$ cat config.mk
export PLATFORM = ihp-sg13g2
export DESIGN_NAME = riscv_lsu
export DESIGN_NICKNAME = d
export VERILOG_FILES = /design/src/rtl/riscv_lsu_pkg.sv /design/src/rtl/riscv_lsu_align.sv /design/src/rtl/riscv_lsu.sv
export SDC_FILE = /design/constraint.sdc
export NUM_CORES = 1
export LEC_CHECK = 0
export BUFFER_PORTS_ARGS = -buffer_cell sg13g2_buf_4
export CAP_MARGIN = 20
export CORE_MARGIN = 24
export CORE_UTILIZATION = 45
export CTS_CLUSTER_DIAMETER = 120
export DETAILED_ROUTE_END_ITERATION = 8
export GPL_TIMING_DRIVEN = 0
export PLACE_DENSITY = 0.78
export SETUP_SLACK_MARGIN = 0.02
export SYNTH_ARGS = -nofsm -noshare
export SYNTH_HDL_FRONTEND = slang
export SYNTH_HIERARCHICAL = 1
export SYNTH_SLANG_ARGS = --single-unit
$ cat constraint.sdc
create_clock -name clk_i -period 2.2 [get_ports clk_i]
set_clock_uncertainty 0.1 [all_clocks]
set_input_delay 0.22 -clock clk_i [delete_from_list [all_inputs] [get_ports clk_i]]
set_output_delay 0.22 -clock clk_i [all_outputs]
set_load 0.01 [all_outputs]
$ cat src/rtl/riscv_lsu_pkg.sv
// Shared definitions for the RV32I load/store unit: funct3 size codes,
// FSM state type and the misalignment rule used by riscv_lsu.
package riscv_lsu_pkg;

    localparam logic [2:0] LDST_B  = 3'd0;
    localparam logic [2:0] LDST_H  = 3'd1;
    localparam logic [2:0] LDST_W  = 3'd2;
    localparam logic [2:0] LDST_BU = 3'd4;
    localparam logic [2:0] LDST_HU = 3'd5;

    typedef enum logic [1:0] {
        IDLE,
        BUSY,
        DONE
    } lsu_state_t;

    // Unused size codes behave as words, so they share the word alignment rule.
    function automatic logic is_misaligned(input logic [2:0] size, input logic [1:0] off);
        case (size)
            LDST_B, LDST_BU: return 1'b0;
            LDST_H, LDST_HU: return off[0];
            default:         return off != 2'b00;
        endcase
    endfunction

endpackage

$ cat src/rtl/riscv_lsu_align.sv
// Combinational lane logic: byte enables and store replication from size/offset,
// plus load byte/half extraction with sign or zero extension.
module riscv_lsu_align
    import riscv_lsu_pkg::*;
(
    input  logic [2:0]  size_i,
    input  logic [1:0]  off_i,
    input  logic [31:0] wd_i,
    input  logic [31:0] rd_i,
    output logic [3:0]  be_o,
    output logic [31:0] wd_o,
    output logic [31:0] rd_o
);

    logic [7:0]  byte_sel;
    logic [15:0] half_sel;

    always_comb begin
        byte_sel = rd_i[{off_i, 3'b000} +: 8];
        half_sel = rd_i[{off_i[1], 4'b0000} +: 16];
        be_o     = 4'b1111;
        wd_o     = wd_i;
        rd_o     = rd_i;
        case (size_i)
            LDST_B, LDST_BU: begin
                be_o = 4'b0001 << off_i;
                wd_o = {4{wd_i[7:0]}};
                rd_o = (size_i == LDST_B) ? {{24{byte_sel[7]}}, byte_sel} : {24'h0, byte_sel};
            end
            LDST_H, LDST_HU: begin
                be_o = off_i[1] ? 4'b1100 : 4'b0011;
                wd_o = {2{wd_i[15:0]}};
                rd_o = (size_i == LDST_H) ? {{16{half_sel[15]}}, half_sel} : {16'h0, half_sel};
            end
            default: ;
        endcase
    end

endmodule

$ cat src/rtl/riscv_lsu.sv
// RV32I load/store unit: IDLE->BUSY->DONE handshake FSM with core stall generation.
// Optional LSU_MISALIGN_EXC_EN adds core_misalign_o and skips memory for misaligned H/W.
module riscv_lsu
    import riscv_lsu_pkg::*;
(
    input  logic        clk_i,
    input  logic        rst_i,
    input  logic        core_req_i,
    input  logic        core_we_i,
    input  logic [2:0]  core_size_i,
    input  logic [31:0] core_addr_i,
    input  logic [31:0] core_wd_i,
    output logic [31:0] core_rd_o,
    output logic        core_stall_o,
`ifdef LSU_MISALIGN_EXC_EN
    output logic        core_misalign_o,
`endif
    output logic        mem_req_o,
    output logic        mem_we_o,
    output logic [3:0]  mem_be_o,
    output logic [31:0] mem_addr_o,
    output logic [31:0] mem_wd_o,
    input  logic [31:0] mem_rd_i,
    input  logic        mem_ready_i
);

    lsu_state_t  state_q, state_d;
    logic [31:0] addr_q;
    logic [2:0]  size_q;
    logic        we_q;
    logic [31:0] wd_q;
    logic [31:0] rd_q;
    logic        stall_d;
    logic        misalign_d;
    logic [3:0]  be_w;
    logic [31:0] wd_rep_w;
    logic [31:0] ld_data_w;

`ifdef LSU_MISALIGN_EXC_EN
    logic misalign_q;
    assign misalign_d      = is_misaligned(core_size_i, core_addr_i[1:0]);
    assign core_misalign_o = (state_q == DONE) && misalign_q;
`else
    assign misalign_d = 1'b0;
`endif

    riscv_lsu_align u_align (
        .size_i (size_q),
        .off_i  (addr_q[1:0]),
        .wd_i   (wd_q),
        .rd_i   (mem_rd_i),
        .be_o   (be_w),
        .wd_o   (wd_rep_w),
        .rd_o   (ld_data_w)
    );

    always_comb begin
        state_d = state_q;
        stall_d = 1'b0;
        case (state_q)
            IDLE: begin
                stall_d = core_req_i;
                if (core_req_i) begin
                    state_d = misalign_d ? DONE : BUSY;
                end
            end
            BUSY: begin
                stall_d = 1'b1;
                if (mem_ready_i) begin
                    state_d = DONE;
                end
            end
            DONE:    state_d = IDLE;
            default: state_d = IDLE;
        endcase
    end

    always_ff @(posedge clk_i) begin
        if (rst_i) begin
            state_q <= IDLE;
            addr_q  <= '0;
            size_q  <= '0;
            we_q    <= 1'b0;
            wd_q    <= '0;
            rd_q    <= '0;
`ifdef LSU_MISALIGN_EXC_EN
            misalign_q <= 1'b0;
`endif
        end else begin
            state_q <= state_d;
            // The registered request is the only copy the memory side ever sees.
            if (state_q == IDLE && core_req_i) begin
                addr_q <= core_addr_i;
                size_q <= core_size_i;
                we_q   <= core_we_i;
                wd_q   <= core_wd_i;
`ifdef LSU_MISALIGN_EXC_EN
                misalign_q <= misalign_d;
`endif
            end
            if (state_q == BUSY && mem_ready_i && !we_q) begin
                rd_q <= ld_data_w;
            end
        end
    end

    assign core_rd_o    = rd_q;
    assign core_stall_o = stall_d && !rst_i;
    assign mem_req_o    = (state_q == BUSY);
    assign mem_we_o     = (state_q == BUSY) && we_q;
    assign mem_be_o     = (state_q == BUSY) ? be_w : 4'b0000;
    assign mem_addr_o   = {addr_q[31:2], 2'b00};
    assign mem_wd_o     = wd_rep_w;

endmodule

# Yosys cells after proc, flatten, opt, wreduce, memory -nomap -nowiden
# Cells that the tools add are included.
# word_totals
inputBits	104
elab_cells	38
reg_bits	102
# classes
mux	11
n_eq_ne	6
n_shift	3
n_reduce_logical	12
# ops
operator	count
$pmux W32 S2	2
$mux W32	2
$shiftx A32 B6 Y16	1
$shiftx A32 B6 Y8	1
$mux W4	2
$pmux W4 S2	1
$eq A3 B3 Y1 const B	2
$logic_and A1 B1 Y1	5
$mux W2	2
$pmux W2 S2	1
$reduce_or A2 Y1	2
$shl A1 B2 Y4 const A	1
$eq A3 B1 Y1 const B	1
$logic_not A3 Y1	1
$eq A2 B1 Y1 const B	1
$logic_not A1 Y1	2
$logic_not A2 Y1	1
$ne A2 B1 Y1 const B	1
$ne A2 B2 Y1 const B	1
$pmux W1 S2	1
$reduce_and A2 Y1	1

# Logic depth before layout (Yosys ltp)
# Gate-level depths: netlist of run 1.
# logic_depth
word_depth	4
mapped_depth	8

# By module
# The synthesis of run 1 kept the hierarchy.
# by_module_without_submodules
mod	cells_each	n_inst	seq_area_each_um2	area_each_um2
riscv_lsu	486	1	4996.9	9376.8
riscv_lsu_align	193	1	0.0	2004.3

# Least setup slack after synthesis of run 1
# Ideal clock, no wire load.
# synth_timing
path_kind	register to register
start	register addr_q[0]
end	register rd_q[29] (netlist: core_rd_o[29])
stages_incl_launch_ff	8
slack_ps	1039
arrival_ps	939
cell_sequence	dfrbpq_1 mux2_1 a22oi_1 nand2b_2 buf_8 o21ai_1 nor2b_1 mux2_1
# synth_via
elab_chain_cells	3
# synth_rtl
element	line_no	source
start, declared	riscv_lsu.sv:28	logic [31:0] addr_q;
start signal, assigned	riscv_lsu.sv:93	addr_q <= core_addr_i;
$shiftx A32 B6 Y8	riscv_lsu_align.sv:19	byte_sel = rd_i[{off_i, 3'b000} +: 8];
$mux W32	riscv_lsu_align.sv:28	rd_o = (size_i == LDST_B) ? {{24{byte_sel[7]}}, byte_sel} : {24'h0, byte_sel};
$pmux W32 S2	riscv_lsu_align.sv:24	case (size_i)
via ld_data_w[29]	riscv_lsu.sv:37	logic [31:0] ld_data_w;
end signal, assigned	riscv_lsu.sv:102	rd_q <= ld_data_w;
end, declared	riscv_lsu.sv:32	logic [31:0] rd_q;
# The timed path passes the listed nets, and every way through them passes these cells.
# A chain may end at the register's enable or synchronous reset.

# Final worst setup path of run 1
# layout_timing
start	register size_q[0]
end	output mem_wd_o[29]
# layout_via
elab_chain_cells	3
# layout_rtl
element	line_no	source
start, declared	riscv_lsu.sv:29	logic [2:0] size_q;
start signal, assigned	riscv_lsu.sv:94	size_q <= core_size_i;
$eq A3 B3 Y1 (tied with other cells)	riscv_lsu_align.sv:24	
$reduce_or A2 Y1	riscv_lsu_align.sv:24	
$pmux W32 S2 (*)	riscv_lsu_align.sv:24	
end, declared	riscv_lsu.sv:22	output logic [31:0] mem_wd_o,
# Mark *: on every way between the ends. The rest lies on a longest branch, timed or not.

==> flow_summary_export.csv, run 1 <==
group,metric,value,unit
worst_setup_path,reg2reg_depth,9,
sta,hold_viol_final,0,
layout,diodes,0,
pwr,switchingPower,970.9,uW
layout,final_area,0.01622,mm^2
worst_setup_path,crit_chain,"buf_2 > buf_1 > buf_1 > buf_1 > a21oi_1 > o21ai_1 > buf_4",
layout,seqCellArea,0.004997,mm^2
yosys,ys_warn_count,4,
run,cap_violations,0,
min_path,min_path_cells,3,
worst_setup_path,cp.required,1.88,ns
worst_setup_path,endpoint_kind,"output pin",
min_path,hp-class,"in2reg",
min_path,min_from,"core_req_i",
yosys,synth_top_area_share,43.90,%
yosys,ys_seq_area_share,43.90,%
clock_tree,cts_sinks,102,
layout,num-nets-final,1155,
layout,syn_to_final_growth,42.52,%
place,place.gp.congestion,0.5402,
worst_setup_path,worstSetupStartpoint,"size_q[0]",
sta,tns,0,ns
floorplanning,core,0.02462,mm^2
yosys,syn_area,0.01138,mm^2
grt,grt_max_degree,17,
grt,grt_pass1_vias,5907,
yosys,syn_avg_cell_area,16.76,um^2
pwr,p_clk_share,31.5,%
detailed_routing,drc,0,
worst_setup_path,cp.arrival,1.60,ns
yosys,synth-main-ff-cell,"dfrbpq_1",
outcome,violations,"fanout limit",
worst_setup_path,cpMaxStageDelayCell,"dfrbpq_1",
layout,layout-drive-gt1-share,24.36,%
yosys,netlist_instances,679,
clock_tree,holdBufCountCts,0,
sta,rsz0062_at_grt,"false",
pwr,p_per_area,325.2,mW/mm^2
floorplanning,die_y,207.0,um
detailed_routing,drtPass1Iterations,5,
layout,fillers,1283,
sta,finalMaxSlewViolations,0,
worst_setup_path,crit_path_max_fanout,8,
min_path,whs_endpoint,"state_q[0]",
detailed_routing,vias_per_cell,5.066,
place,dp_hpwl,24420,um
floorplanning,die_area,0.04286,mm^2
grt,grt_pass1_wl,42720,um
sta,fanout_violations,1,
detailed_routing,drt-initial-drc-count,306,
clock_tree,cts_tree,"done",
worst_setup_path,path_buf_inv,5,
clock_tree,clockRootBuffer,"buf_8",
sta,fin_crit,1.918,ns
pwr,intPower,4.304,mW
place,dpl-instance-area,0.01542,mm^2
clock_tree,cts_resized,0,
sta,setup_viol,0,
yosys,yosysUniqueCellTypes,27,
layout,multi_input_area,0.005490,mm^2
pwr,p_seq_share,51.1,%
sta,slew_headroom,84.64,%
worst_setup_path,critical-path-max-stage-delay,0.23,ns
yosys,synth_area_leaders,"dfrbpq_1, mux2_1, nor2b_1",
outcome,outcome,"finished, violations left",
sta,tightest_slew,0.3850,ns
yosys,synth_area_leader_cell,"dfrbpq_1",
pwr,power.leakage,643.0,nW
worst_setup_path,r2r_slack,0.48,ns
worst_setup_path,path_delay_family,"buffers and inverters",
worst_setup_path,r2r-start,"size_q[1]",
floorplanning,die_w,207.0,um
detailed_routing,wl_per_cell,27.26,um
floorplanning,taps,0,
worst_setup_path,path_class,"reg2out",
clock_tree,clock_path_buffers,2,
worst_setup_path,crit_path_frequent_cell,"buf_1",
grt,antenna_found_initial,0,
pwr,vdd_drop_max,0.01008,V
yosys,synth.most_common_cell,"nor2b_1",
yosys,ys_ff_latch,102,
clock_tree,cts_setup_buffers,0,
floorplanning,start_util,46.22,%
grt,track_usage,9.096,%
worst_setup_path,r2r_end,"core_rd_o[30]",
clock_tree,htree_levels,4,
sta,period_share,87.16,%
sta,fmax,0.5215,GHz
clock_tree,cts_buffers,17,
floorplanning,io_pins,207,
detailed_routing,drt_wl_total,28870,um
place,numPortBuffers,203,
clock_tree,clk_latency,0.30,ns
yosys,synth_common_cells,"nor2b_1, mux2_1, dfrbpq_1",
pwr,comb_power_share,17.4,%
worst_setup_path,start_kind,"flop",
detailed_routing,ant_nets,0,
floorplanning,core.rowCount,41,
clock_tree,clkTransAtPathRegs,0.03,ns
pwr,swShare,18.41,%
detailed_routing,via_count,5365,
grt,grt_overflow,0,
[cell usage in the layout, fill, tap and decap left out]
| cell | synthesis | routed |
|---|---|---|
| tiehi | 1 | 102 |
| nor2_1 | 20 | 20 |
| nor2b_1 | 218 | 218 |
| or2_2 | 1 | 1 |
| and2_1 | 8 | 8 |
| nand3b_1 | 1 | 1 |
| buf_2 | 12 | 12 |
| tielo | 1 | 2 |
| mux2_1 | 118 | 118 |
| mux2_2 | 1 | 1 |
| nor2b_2 | 1 | 1 |
| buf_16 | 0 | 16 |
| buf_1 | 68 | 116 |
| a22oi_1 | 17 | 17 |
| a21o_1 | 18 | 18 |
| inv_1 | 5 | 15 |
| nand2b_1 | 1 | 1 |
| a21oi_1 | 12 | 12 |
| nor3_2 | 1 | 1 |
| nor3_1 | 1 | 1 |
| nand2_2 | 8 | 8 |
| a21oi_2 | 1 | 1 |
| nand2_1 | 24 | 24 |
| o21ai_1 | 26 | 26 |
| buf_4 | 1 | 204 |
| dfrbpq_1 | 102 | 102 |
| buf_8 | 10 | 11 |
| nand2b_2 | 2 | 2 |
[logic make-up after synthesis]
group | Yosys count | synth area share (%)
buf+inv | 96 | 7.732
flops | 102 | 43.90
mux | 119 | 18.99
compound gates | 74 | 6.786
simple gates | 286 | 22.46
other cells | 2 | 0.1275
[worst reg2reg max path, delay by kind of cell, from the launching register on]
kind	cells	stage delay [ns]
AO/OA/AOI/OAI	1	0.09
buffers and inverters	4	0.68
flip-flops	1	0.23
multiplexers	1	0.10
AND/OR/NAND/NOR	3	0.41
[state kept, by name, indices dropped and copies added (netlist names)]
name       count
state_q        2
size_q         3
we_q           1
wd_q          32
core_rd_o     32
addr_q        32
[worst max path at each step]
stage / to / slack, ns / depth (start not counted)
floorplan: core_rd_o[29] / 1.04 / 7
global placement: mem_wd_o[30] / 0.84 / 5
detailed placement: core_rd_o[30] / 0.47 / 9
CTS: mem_wd_o[29] / 0.26 / 7
global route: mem_wd_o[30] / 0.15 / 7
finish: mem_wd_o[29] / 0.28 / 7
[power groups by stage]
| stage | clock, mW | combinational (mW) | sequential [mW] |
|---|---|---|---|
| after CTS | 1.69 | 0.923 | 2.70 |
| after global routing | 1.76 | 0.994 | 2.70 |
| after floorplan | 0 | 0.541 | 2.71 |
| after global placement | 0 | 0.881 | 2.72 |
| final | 1.66 | 0.919 | 2.69 |
| after detailed placement | 0 | 0.920 | 2.72 |
[metrics by stage]
step           total power [mW]  instances  hold WS (ns)  setup WS, ns  util, %
3_3_place_gp              3.598        984        0.1929        0.8420    61.20
3_5_place_dp              3.639       1032        0.2009        0.4747    62.61
4_1_cts                   5.312       1059      0.007396        0.2578    65.88
2_1_floorplan             3.247        781        0.1792         1.039        -
5_1_grt                   5.462       1059      0.008347        0.1523    65.88
6_report                  5.275       1059       0.02043        0.2824    65.88
[cell type report]
type	instances	area share, %
buffer	91	5.257
clock buffer	17	4.620
clock inverter	10	0.3356
inverter	5	0.1678
multi-input combinational	479	33.85
sequential	102	30.81
tie	104	4.653
timing repair buffer	251	20.31
[layer usage]
metal | wire length (um) | vias up | track usage [%]
Metal1 | - | 2926 | -
Metal4 | 756 | 0 | 0.2273
Metal2 | 15110 | 2352 | 22.53
Metal3 | 13010 | 87 | 14.51
Metal5 | 0 | - | 0
Note: power is estimated with default switching activity, not from simulation.
==> run 2: changes to the inputs <==
==> constraint.sdc (replaced) <==
create_clock -name clk_i -period 2.2 [get_ports clk_i]
set_clock_uncertainty 0.1 [all_clocks]
set_input_delay 0.44 -clock clk_i [delete_from_list [all_inputs] [get_ports clk_i]]
set_output_delay 0.44 -clock clk_i [all_outputs]
set_load 0.01 [all_outputs]
==> run 2 against run 1 <==
Combinational power is essentially flat. Power about the same. Worst hold slack better by 0.19 ns. Via count rose by 0.41%. Sequential share of layout area is essentially flat. Critical endpoint unchanged. Worst setup slack worse by 0.15 ns. The run still ends with fanout limit unresolved. Die area stayed put. Critical path depth stayed put. Routed wire length rose by 0.15%. Core utilization barely moved. Non-clock buffer count is the same. Final area is essentially flat.
==> flow_summary_export.csv, run 2 (synthesis gave the netlist of run 1 again) <==
group,metric,value,unit
detailed_routing,routed.top_layer,"Metal4",
detailed_routing,vias_per_cell,5.087,
sta,fmax,0.4842,GHz
pwr,p_per_area,325.1,mW/mm^2
worst_setup_path,reg2reg_depth,9,
pwr,vdd_drop_max,0.003916,V
sta,tns,0,ns
pwr,power.leakage,643.0,nW
detailed_routing,ant_nets,0,
layout,layout-drive-gt1-share,24.83,%
detailed_routing,wl_metal4,923,um
clock_tree,clkTransAtPathRegs,0.03,ns
layout,fillers,1281,
grt,grt_pass1_wl,42720,um
layout,final_common_cell,"nor2b_1",
detailed_routing,via_count,5387,
sta,setup_viol,0,
detailed_routing,drc,0,
worst_setup_path,r2r_slack,0.47,ns
layout,seqCellArea,0.004997,mm^2
worst_setup_path,path_class,"reg2out",
grt,grt_overflow,0,
place,dp_hpwl,24420,um
sta,slew_headroom,84.78,%
clock_tree,cts_buffers,17,
detailed_routing,wl_per_cell,27.30,um
clock_tree,cts_setup_buffers,0,
min_path,hp-class,"reg2reg",
pwr,comb_power_share,17.4,%
clock_tree,cts_resized,0,
clock_tree,clk_latency,0.30,ns
layout,multi_input_area,0.005490,mm^2
place,numPortBuffers,203,
grt,grt_max_degree,17,
detailed_routing,wl_metal3,13020,um
layout,syn_to_final_growth,42.60,%
outcome,violations,"fanout limit",
clock_tree,holdBufCountCts,0,
floorplanning,io_pins,207,
pwr,p_clk_share,31.5,%
grt,grt_pass1_vias,5907,
layout,final_cell_mix,"nor2b_1, buf_4, mux2_1, buf_1",
sta,tightest_slew,0.3817,ns
sta,hold_viol_final,0,
clock_tree,cts_sinks,102,
sta,fin_hold_ws,0.2079,ns
pwr,swShare,18.39,%
floorplanning,die_w,207.0,um
clock_tree,clockRootBuffer,"buf_8",
grt,track_usage,9.096,%
sta,fin_crit,2.065,ns
worst_setup_path,r2r-start,"size_q[1]",
outcome,outcome,"finished, violations left",
layout,diodes,0,
sta,rsz0062_at_grt,"false",
floorplanning,start_util,46.22,%
worst_setup_path,cpMaxStageDelayCell,"dfrbpq_1",
min_path,min_path_cells,2,
grt,antenna_found_initial,0,
worst_setup_path,crit_chain,"buf_2 > buf_1 > buf_1 > buf_2 > a21oi_1 > o21ai_1 > buf_4",
worst_setup_path,crit_path_max_fanout,8,
floorplanning,core,0.02462,mm^2
sta,finalMaxSlewViolations,0,
clock_tree,htree_levels,4,
run,cap_violations,0,
pwr,switchingPower,970.3,uW
min_path,min_from,"state_q[0]",
floorplanning,core.rowCount,41,
detailed_routing,drt_wl_total,28910,um
worst_setup_path,endpoint_kind,"output pin",
sta,period_share,93.88,%
floorplanning,taps,0,
detailed_routing,wirelength_metal2,14980,um
pwr,p_seq_share,51.1,%
worst_setup_path,critical-path-max-stage-delay,0.23,ns
floorplanning,die_y,207.0,um
min_path,whs_endpoint,"state_q[1]",
sta,fanout_violations,1,
worst_setup_path,cp.arrival,1.53,ns
pwr,intPower,4.305,mW
clock_tree,clock_path_buffers,2,
worst_setup_path,start_kind,"flop",
detailed_routing,drt-initial-drc-count,303,
worst_setup_path,r2r_end,"core_rd_o[30]",
place,place.gp.congestion,0.5402,
clock_tree,cts_tree,"done",
worst_setup_path,cp.required,1.66,ns
floorplanning,die_area,0.04286,mm^2
layout,num-nets-final,1155,
detailed_routing,drtPass1Iterations,4,
## run 2: cell count changes in the layout (fill, tap and decap cells not counted)
cell	change
buf_2	+5
buf_1	-5
## run 2: critical path, delay by kind of cell (launching register included)
kind	cells	cell delay, ns
buffers and inverters	5	0.79
AO/OA/AOI/OAI	2	0.20
flip-flops	1	0.23
## run 2: layer usage
layer	up-vias	track usage, %
Metal1	2925	-
Metal2	2371	22.53
Metal3	91	14.51
Metal4	0	0.2273
Metal5	-	0
## run 2: how the worst max path moves through the flow
stage                    from  depth (start not counted)  slack [ns]      endpoint
floorplan               rst_i                          4        0.80  core_stall_o
finish              size_q[0]                          7        0.13  mem_wd_o[29]
CTS                 size_q[0]                          7        0.04  mem_wd_o[29]
global placement        rst_i                          5        0.55  core_stall_o
detailed placement      rst_i                          7        0.33  core_stall_o
global route        size_q[0]                          7        0.03  mem_wd_o[30]
## run 2: power by group through the flow
stage          registers [mW]  logic [mW]  clock network [mW]
2_1_floorplan            2.71       0.541                   0
3_3_place_gp             2.72       0.881                   0
3_5_place_dp             2.72       0.920                   0
4_1_cts                  2.70       0.923                1.69
5_1_grt                  2.70       0.995                1.76
6_report                 2.69       0.920                1.66
## run 2: final cells by class
| class | count | share of cell area [%] |
|---|---|---|
| timing repair buffer | 251 | 20.36 |
| multi-input combinational | 479 | 33.83 |
| buffer | 91 | 5.254 |
| clock buffer | 17 | 4.617 |
| clock inverter | 10 | 0.3354 |
| inverter | 5 | 0.1677 |
| tie | 104 | 4.651 |
| sequential | 102 | 30.79 |
## run 2: stage by stage
| step | std cells | instance area, um^2 | power [mW] | worst slack [ns] | util, % |
|---|---|---|---|---|---|
| global placement | 984 | 15070 | 3.598 | 0.5496 | 61.20 |
| finish | 1059 | 16230 | 5.276 | 0.1346 | 65.91 |
| global route | 1059 | 16230 | 5.463 | 0.02840 | 65.91 |
| CTS | 1059 | 16220 | 5.312 | 0.03781 | 65.88 |
| detailed placement | 1032 | 15420 | 3.639 | 0.3266 | 62.61 |
| floorplan | 781 | 12120 | 3.247 | 0.7977 | - |
==> run 3: changes to the inputs <==
--- a/config.mk
+++ b/config.mk
@@ -20 +20,2 @@
 export SYNTH_SLANG_ARGS = --single-unit
+export TNS_END_PERCENT = 1
--- a/constraint.sdc
+++ b/constraint.sdc
@@ -4,2 +4,2 @@
 set_output_delay 0.44 -clock clk_i [all_outputs]
-set_load 0.01 [all_outputs]
+set_load 0.02 [all_outputs]
==> run 3 against run 2 <==
The run still ends with fanout limit unresolved. Maximum frequency is 0.66% higher. Clock-buffer cell count did not move. Final cell count did not move. Critical endpoint is now mem_be_o[2]. Highest routed layer unchanged.
==> flow_summary_export.csv, run 3 (synthesis gave the netlist of run 1 again) <==
group,metric,value,unit
detailed_routing,drt-initial-drc-count,300,
clock_tree,cts_sinks,102,
detailed_routing,via_count,5371,
worst_setup_path,endpoint_kind,"output pin",
floorplanning,io_pins,207,
floorplanning,core.rowCount,41,
worst_setup_path,cpMaxStageDelayCell,"dfrbpq_1",
pwr,p_per_area,327.8,mW/mm^2
sta,fin_crit,2.052,ns
floorplanning,die_area,0.04286,mm^2
detailed_routing,drt_wl_total,28910,um
pwr,power.leakage,643.0,nW
detailed_routing,drc,0,
worst_setup_path,path_class,"reg2out",
sta,slew_headroom,84.77,%
outcome,violations,"fanout limit",
layout,num-nets-final,1155,
clock_tree,cts_buffers,17,
sta,setup_viol,0,
min_path,hp-class,"reg2reg",
clock_tree,clkTransAtPathRegs,0.03,ns
worst_setup_path,reg2reg_depth,9,
worst_setup_path,cp.arrival,1.51,ns
sta,fmax,0.4874,GHz
sta,finalMaxSlewViolations,0,
layout,final_cells,1059,
layout,final_common_cell,"nor2b_1",
floorplanning,start_util,46.22,%
worst_setup_path,critical-path-max-stage-delay,0.26,ns
clock_tree,holdBufCountCts,0,
clock_tree,clock_path_buffers,2,
sta,rsz0062_at_grt,"true",
worst_setup_path,crit_path_max_fanout,8,
grt,grt_max_degree,17,
place,place.gp.congestion,0.5402,
floorplanning,core,0.02462,mm^2
floorplanning,taps,0,
grt,grt_pass1_vias,5907,
grt,grt_overflow,0,
worst_setup_path,cp.required,1.66,ns
detailed_routing,wl_per_cell,27.30,um
layout,diodes,0,
min_path,min_path_cells,2,
detailed_routing,ant_nets,0,
layout,syn_to_final_growth,42.60,%
clock_tree,clk_latency,0.30,ns
layout,fillers,1281,
layout,final_cell_mix,"nor2b_1, buf_4, mux2_1, buf_1",
sta,tns,0,ns
detailed_routing,vias_per_cell,5.072,
layout,multi_input_area,0.005490,mm^2
run,cap_violations,0,
sta,tightest_slew,0.3818,ns
grt,track_usage,9.096,%
outcome,outcome,"finished, violations left",
sta,period_share,93.27,%
worst_setup_path,start_kind,"flop",
sta,hold_viol_final,0,
place,dp.cells,1032,
layout,seqCellArea,0.004997,mm^2
floorplanning,die_y,207.0,um
clock_tree,htree_levels,4,
floorplanning,die_w,207.0,um
clock_tree,cts_tree,"done",
layout,layout-drive-gt1-share,24.83,%
detailed_routing,drtPass1Iterations,4,
pwr,vdd_drop_max,0.003918,V
grt,antenna_found_initial,0,
place,numPortBuffers,203,
grt,grt_pass1_wl,42720,um
place,dp_hpwl,24420,um
clock_tree,clockRootBuffer,"buf_8",
sta,fanout_violations,1,
worst_setup_path,crit_chain,"buf_8 > buf_1 > buf_1 > buf_1 > a21o_1 > and2_1 > buf_4",
worst_setup_path,crit_path_frequent_cell,"buf_1",
[run 3: final timing paths]
| check | start | slack (ns) | end |
|---|---|---|---|
| setup reg to reg | size_q[1] | 0.47 | core_rd_o[30] |
| setup / recovery | addr_q[1] | 0.15 | mem_be_o[2] |
| hold reg to reg | state_q[0] | 0.21 | state_q[1] |
| hold / removal | state_q[0] | 0.21 | state_q[1] |
[run 3: worst max-delay path, delay by kind of cell, from the launching register on]
kind / cells / cell delay, ns
buffers and inverters: 5 / 0.69
flip-flops: 1 / 0.26
AO/OA/AOI/OAI: 1 / 0.16
AND/OR/NAND/NOR: 1 / 0.09
[run 3: where the power goes]
part	switching, mW	internal, mW	total (mW)
clock network	0.557	1.10	1.66
registers	0.0438	2.65	2.69
logic	0.412	0.552	0.964
total	1.01	4.31	5.32
[run 3: layout make-up]
class,instances,area share [%]
Tie cell,104,4.651
Buffer,91,5.266
Timing Repair Buffer,251,20.35
Inverter,5,0.1677
Clock buffer,17,4.617
Clock inverter,10,0.3354
Multi-Input combinational cell,479,33.83
Sequential cell,102,30.79
[run 3: timing repair]
action / 4_1_cts / 5_1_grt
resized for setup: 0 / 5
endpoints found under the setup margin: 0 / 10
setup buffers: 0 / 0
[run 3: through the flow]
stage / util [%] / cell area [um^2] / hold WS, ns / setup WS (ns) / total power [mW]
floorplan: - / 12120 / 0.1792 / 0.7345 / 3.291
global placement: 61.20 / 15070 / 0.1929 / 0.5409 / 3.642
detailed placement: 62.61 / 15420 / 0.2009 / 0.3192 / 3.683
CTS: 65.88 / 16220 / 0.2091 / 0.02914 / 5.356
global route: 65.91 / 16230 / 0.2234 / 0.009794 / 5.507
finish: 65.91 / 16230 / 0.2079 / 0.1481 / 5.319
[run 3: layer usage]
| metal | track usage [%] | wire, um | vias up |
|---|---|---|---|
| Metal5 | 0 | 0 | - |
| Metal4 | 0.2273 | 899 | 0 |
| Metal3 | 14.51 | 13020 | 84 |
| Metal2 | 22.53 | 14990 | 2362 |
| Metal1 | - | - | 2925 |
